<file path="src/rtl/imem_loader.sv">
// Instruction memory with NOP clear sweep after reset and big-endian byte-stream program loader.
// Read latency 1 cycle; load_ready is high only in LOAD, and busy stalls fetch while clearing or loading.
module imem_loader #(
  parameter int                DATA_W   = 32,
  parameter int                DEPTH    = 64,
  parameter int                ADDR_W   = $clog2(DEPTH),
  parameter logic [DATA_W-1:0] NOP_WORD = 32'hF800_0000
) (
  input  logic              clk,
  input  logic              reset_n,
  input  logic              rd_en,
  input  logic [31:0]       rd_addr,
  output logic [DATA_W-1:0] rd_data,
  output logic              rd_oor,
  input  logic              wr_en,
  input  logic [31:0]       wr_addr,
  input  logic [DATA_W-1:0] wr_data,
  input  logic              load_start,
  input  logic              load_valid,
  input  logic [7:0]        load_byte,
  input  logic              load_last,
  output logic              load_ready,
  output logic              load_done,
  output logic              load_err,
  output logic              busy
);

  localparam int BYTES = DATA_W / 8;
  localparam int CNT_W = $clog2(BYTES) + 1;

  typedef enum logic [1:0] {CLEAR, IDLE, LOAD} state_t;

  state_t              state_q, state_d;
  logic [ADDR_W-1:0]   clr_ptr;
  logic [ADDR_W:0]     wr_ptr;
  logic [CNT_W-1:0]    byte_cnt;
  logic [CNT_W-1:0]    cnt_inc;
  logic [DATA_W-1:0]   asm_q;
  logic [DATA_W-1:0]   asm_next;
  logic [DATA_W-1:0]   mem [DEPTH];

  logic                byte_acc;
  logic                word_done;
  logic                load_full;
  logic                rd_in_range;
  logic                wr_in_range;
  logic                cpu_wr;
  logic                mem_we;
  logic [ADDR_W-1:0]   mem_waddr;
  logic [DATA_W-1:0]   mem_wdata;
  logic                unused_ok;

  assign unused_ok = ^{rd_addr[1:0], wr_addr[1:0]};

  assign load_ready = (state_q == LOAD);
  assign busy       = (state_q != IDLE);

  assign rd_in_range = (rd_addr[31:ADDR_W+2] == '0);
  assign wr_in_range = (wr_addr[31:ADDR_W+2] == '0);
  assign cpu_wr      = (state_q == IDLE) && wr_en && wr_in_range && !load_start;

  // Each byte lands at its final big-endian lane, so a short last word is zero-padded for free.
  assign byte_acc  = (state_q == LOAD) && load_valid;
  assign cnt_inc   = CNT_W'(byte_cnt + 1'b1);
  assign word_done = byte_acc && ((cnt_inc == CNT_W'(BYTES)) || load_last);
  assign asm_next  = asm_q | ({load_byte, {(DATA_W-8){1'b0}}} >> {byte_cnt, 3'b000});
  assign load_full = wr_ptr[ADDR_W];

  always_ff @(posedge clk or negedge reset_n) begin
    if (!reset_n) state_q <= CLEAR;
    else          state_q <= state_d;
  end

  always_comb begin
    state_d = state_q;
    case (state_q)
      CLEAR:   if (clr_ptr == ADDR_W'(DEPTH - 1)) state_d = IDLE;
      IDLE:    if (load_start) state_d = LOAD;
      LOAD:    if (load_valid && load_last) state_d = IDLE;
      default: state_d = CLEAR;
    endcase
  end

  // Single write port shared by the clear sweep, CPU writes and the loader.
  always_comb begin
    mem_we    = 1'b0;
    mem_waddr = '0;
    mem_wdata = NOP_WORD;
    case (state_q)
      CLEAR: begin
        mem_we    = 1'b1;
        mem_waddr = clr_ptr;
      end
      IDLE: if (cpu_wr) begin
        mem_we    = 1'b1;
        mem_waddr = wr_addr[ADDR_W+1:2];
        mem_wdata = wr_data;
      end
      LOAD: if (word_done && !load_full) begin
        mem_we    = 1'b1;
        mem_waddr = wr_ptr[ADDR_W-1:0];
        mem_wdata = asm_next;
      end
      default: mem_we = 1'b0;
    endcase
  end

  always_ff @(posedge clk) begin
    if (mem_we) mem[mem_waddr] <= mem_wdata;
  end

  always_ff @(posedge clk or negedge reset_n) begin
    if (!reset_n) begin
      clr_ptr   <= '0;
      wr_ptr    <= '0;
      byte_cnt  <= '0;
      asm_q     <= '0;
      load_done <= 1'b0;
      load_err  <= 1'b0;
    end else begin
      load_done <= byte_acc && load_last;
      if (state_q == CLEAR) clr_ptr <= clr_ptr + 1'b1;
      if (state_q == IDLE && load_start) begin
        wr_ptr   <= '0;
        byte_cnt <= '0;
        asm_q    <= '0;
        load_err <= 1'b0;
      end else if (byte_acc) begin
        if (word_done) begin
          byte_cnt <= '0;
          asm_q    <= '0;
          // Pointer parks at DEPTH so every further word is flagged rather than wrapped.
          if (load_full) load_err <= 1'b1;
          else           wr_ptr   <= wr_ptr + 1'b1;
        end else begin
          byte_cnt <= cnt_inc;
          asm_q    <= asm_next;
        end
      end
    end
  end

  always_ff @(posedge clk or negedge reset_n) begin
    if (!reset_n) begin
      rd_data <= NOP_WORD;
      rd_oor  <= 1'b0;
    end else if (rd_en) begin
      rd_oor  <= !rd_in_range;
      rd_data <= (!rd_in_range || busy) ? NOP_WORD : mem[rd_addr[ADDR_W+1:2]];
    end
  end

endmodule

</file>
<file path="config.mk">
export PLATFORM = asap7
export DESIGN_NAME = imem_loader
export DESIGN_NICKNAME = d
export VERILOG_FILES = /design/src/rtl/imem_loader.sv
export SDC_FILE = /design/constraint.sdc
export NUM_CORES = 2
export LEC_CHECK = 0
export BUFFER_PORTS_ARGS = -buffer_cell BUFx4_ASAP7_75t_R
export CAP_MARGIN = 25
export CORE_MARGIN = 2.5
export CORE_UTILIZATION = 60
export CORNER = TC
export CTS_BUF_LIST = BUFx2_ASAP7_75t_R
export CTS_CLUSTER_DIAMETER = 40
export DETAILED_ROUTE_END_ITERATION = 16
export MAX_ROUTING_LAYER = M5
export PLACE_DENSITY = 0.75
export RECOVER_POWER = 50
export SYNTH_ARGS = -nofsm -noshare
export SYNTH_HDL_FRONTEND = slang
export SYNTH_SLANG_ARGS = --single-unit
</file>
<file path="constraint.sdc">
# times in ps, capacitances in fF
create_clock -name clk -period 520 [get_ports clk]
set_clock_uncertainty 20 [all_clocks]
set_input_delay 78 -clock clk [delete_from_list [all_inputs] [get_ports clk]]
set_output_delay 78 -clock clk [all_outputs]
set_load 10 [all_outputs]
</file>
==> run_results.csv <==
group,metric,value,unit
critical_path,cp_cell_sequence,"BUFx2, BUFx12, INVx2, BUFx2, OA211x2, OR3x1, AO21x1, AO33x2, AO21x1, OA21x2",
floorplanning,core_area,2460,µm²
power,p_per_area,5240,nW/µm²
synth,synth_area_leaders,"DFFHQNx1, NAND2x1, OA21x2",
cts,htreeDepth,5,
synth,synth_top_area_cell,"DFFHQNx1",
cts,root_buffer,"BUFx2",
floorplanning,num_rows,183,
cells_and_area,area_growth,5.51,%
global_routing,grt_pass1_wl,58.5,mm
synth,synth_top_area_frac,0.401,
global_routing,grt_overflow_total,0,
sta,tightest_slew,341,ps
cells_and_area,multiInputGateArea,740,µm²
flow_run,drv_cap,0,
route,postRouteAntennaNets,0,
power,swShare,0.260,
run_status,status,"complete, but fails checks",
floorplanning,die_h,54.8,µm
floorplanning,dieArea,3010,µm²
cells_and_area,layout-drive-gt1-share,0.405,
route,routed_via_density,8.82,
critical_path,crit_type,"input port to flop",
cts,cts_tree,"done",
power,p_seq_frac,0.575,
power,fin_total_pwr,8.24,mW
power,power.combinational.fraction,0.077,
sta,hold_violations,0,
cells_and_area,diodes,0,
floorplanning,io_pins,148,
cts,cts.sinks,2133,
power,leakage,1630,nW
cts,clockBufferDepth,4,
synth,postSynthAreaPerCell,0.131,µm²
synth,synth_commonest_cells,"NAND2x1, DFFHQNx1, OA21x2",
placed_design,place.gp.congestion,0.668,
critical_path,worstPathMaxFanout,63,
power,peakVddDrop,2.65,mV
global_routing,grt_start_max_net_pins,92,
cts,clock_latency,192,ps
synth,yosysMostFrequentCell,"NAND2x1",
critical_path,worst_setup_path_start_kind,"input port",
sta,setup_tns,-76.9,ps
route,wl_per_cell,3.24,µm
floorplanning,start_util,0.606,
critical_path,max_stage_delay,131,ps
sta,fin_ws,-19.7,ps
global_routing,grt_use_total,0.202,
sta,min_period_over_period,1.04,
synth,netlist_area,1490,µm²
route,first_pass_iters,5,
synth,ys_seq_area_frac,0.422,
route,drc,0,
placed_design,numPortBuffers,143,
synth,yosysWarnings,1,
hold_path,worst_hold_path_type,"input port to flop",
sta,relSlewSlack,-0.0660,
synth,syn_inst,11300,
power,power.internal,6.10,mW
synth,synthFlopType,"DFFHQNx1",
floorplanning,die_w,54.8,µm
cells_and_area,fillCellCount,12300,
power,pwr-share-clk,0.348,
synth,async_flop_share,0.0398,
sta,fmax,1850,MHz
route,via_count,111000,
critical_path,endpoint_kind,"flop",
run_status,violations,"slew limit, setup timing",
critical_path,crit_required,666,ps
sta,maxSlewViolCount,35,
sta,setup_violations,17,
cells_and_area,seq_area,629,µm²
sta,fin_crit,540,ps
critical_path,critPathArrivalTime,686,ps
cts,clkTransAtPathRegs,31,ps
sta,rsz0062_at_grt,"no",
critical_path,cp_slowest_cell,"BUFx2",
synth,yosys.cell_types.count,45,
global_routing,grt_pass1_vias,96400,
power,p_switching,2.14,mW
synth,yosys_register_bits,2133,
placed_design,dp_hpwl,27.1,mm
route,drt-initial-drc-count,2703,
cts,cts_buffers,379,
route,totalWireLength,40.7,mm
cells_and_area,nNetsFinal,12000,
worst paths after layout:
| path | from | end | slack [ps] | depth (start not counted) |
|---|---|---|---|---|
| min reg2reg | mem[56][18] | mem[56][18] | 32 | 1 |
| min | wr_addr[3] | mem[36][20] | 25 | 9 |
| max | rd_addr[2] | rd_data[1] | -20 | 10 |
| max in group asynchronous | reset_n | rd_data[27] | 204 | 10 |
| max reg2reg | byte_cnt[0] | mem[24][30] | -7 | 11 |
| min in group asynchronous | reset_n | rd_data[26] | 76 | 10 |
layout make-up:
cell class | instances | share of cell area
Multi-Input combinational cell | 7506 | 0.471
Tie cell | 85 | 0.00236
Sequential cell | 2133 | 0.400
Timing Repair Buffer | 1225 | 0.0749
Clock buffer | 556 | 0.0258
Tap cell | 458 | 0.00849
Inverter | 553 | 0.0155
Clock inverter | 56 | 0.00209
state kept, by name, indices dropped and copies added, names as in the netlist:
| register | count |
|---|---|
| rd_data | 32 |
| load_done | 1 |
| mem | 2048 |
| wr_ptr | 7 |
| byte_cnt | 3 |
| load_err | 1 |
| state_q | 2 |
| rd_oor | 1 |
| clr_ptr | 6 |
| asm_q | 32 |
what timing repair did:
action	CTS	global route
endpoints found under the setup margin	1	1
hold buffers	299	27
pin swaps	0	0
endpoints found under the hold margin	2174	92
setup buffers	4	0
layout by cell type, fill, tap and decap left out, types with 8 or more instances in the layout:
cell type | netlist | layout
BUFx2 | 881 | 1123
OR2x2 | 197 | 197
OA211x2 | 625 | 625
OAI22x1 | 18 | 18
OAI21x1 | 67 | 67
BUFx3 | 159 | 285
AO21x2 | 0 | 24
OA33x2 | 53 | 53
AND2x2 | 363 | 363
AOI211x1 | 121 | 121
OA22x2 | 8 | 8
OR3x1 | 157 | 157
INVx2 | 2 | 59
AO211x2 | 15 | 15
AO21x1 | 788 | 764
OR4x1 | 104 | 104
AO32x1 | 34 | 34
INVx1 | 551 | 546
AO221x1 | 22 | 22
XNOR2x2 | 8 | 8
BUFx4 | 0 | 104
NAND2x1 | 2155 | 2156
BUFx10 | 0 | 17
AOI21x1 | 390 | 390
DFFASRHQNx1 | 85 | 85
OR5x1 | 22 | 22
NOR2x1 | 143 | 143
TIEHIx1 | 1 | 85
BUFx6f | 83 | 247
AND4x1 | 19 | 19
AND3x1 | 421 | 421
DFFHQNx1 | 2048 | 2048
AO33x2 | 37 | 37
OA21x2 | 1714 | 1714
cells by family after synthesis:
| group | Yosys count | share of synthesized area |
|---|---|---|
| simple gates | 3591 | 0.213 |
| buf+inv | 1703 | 0.0812 |
| compound gates | 3907 | 0.283 |
| flops | 2133 | 0.422 |
| xor+xnor | 8 | 0.000861 |
| other cells | 1 | 0.0000293 |
power groups by stage:
stage / registers (mW) / clock network, mW / logic (mW)
after CTS: 4.74 / 2.83 / 0.615
after global routing: 4.73 / 3.02 / 0.647
after global placement: 4.94 / 0 / 0.582
after detailed placement: 4.94 / 0 / 0.584
after floorplan: 4.94 / 0 / 0.439
final: 4.74 / 2.87 / 0.633
worst max-delay path: cells and delay by family:
family          cells  cell delay [ps]
compound gates      5              210
buf+inv             4              257
simple gates        1               31
metal layers:
metal | global-route usage | up-vias | routed length (µm)
M7 | - | - | 0
M4 | 0.0610 | 1011 | 6780
M1 | - | 39600 | -
M6 | - | 0 | 0
M5 | 0.0256 | 0 | 979
M2 | 0.354 | 61100 | 13500
M3 | 0.316 | 9254 | 19500
metrics by stage:
stage	utilization	hold WS (ps)	cell area (µm²)	setup slack, ps	std cells
2_1_floorplan	-	30.6	1490	58.0	11400
3_3_place_gp	0.617	31.7	1520	-8.36	11600
3_5_place_dp	0.617	32.5	1520	-8.60	11600
4_1_cts	0.644	0.234	1580	5.18	12500
5_1_grt	0.639	-1.57	1570	1.19	12600
6_report	0.639	25.1	1570	-19.7	12600
No activity file was read; power rests on OpenSTA's default activity.
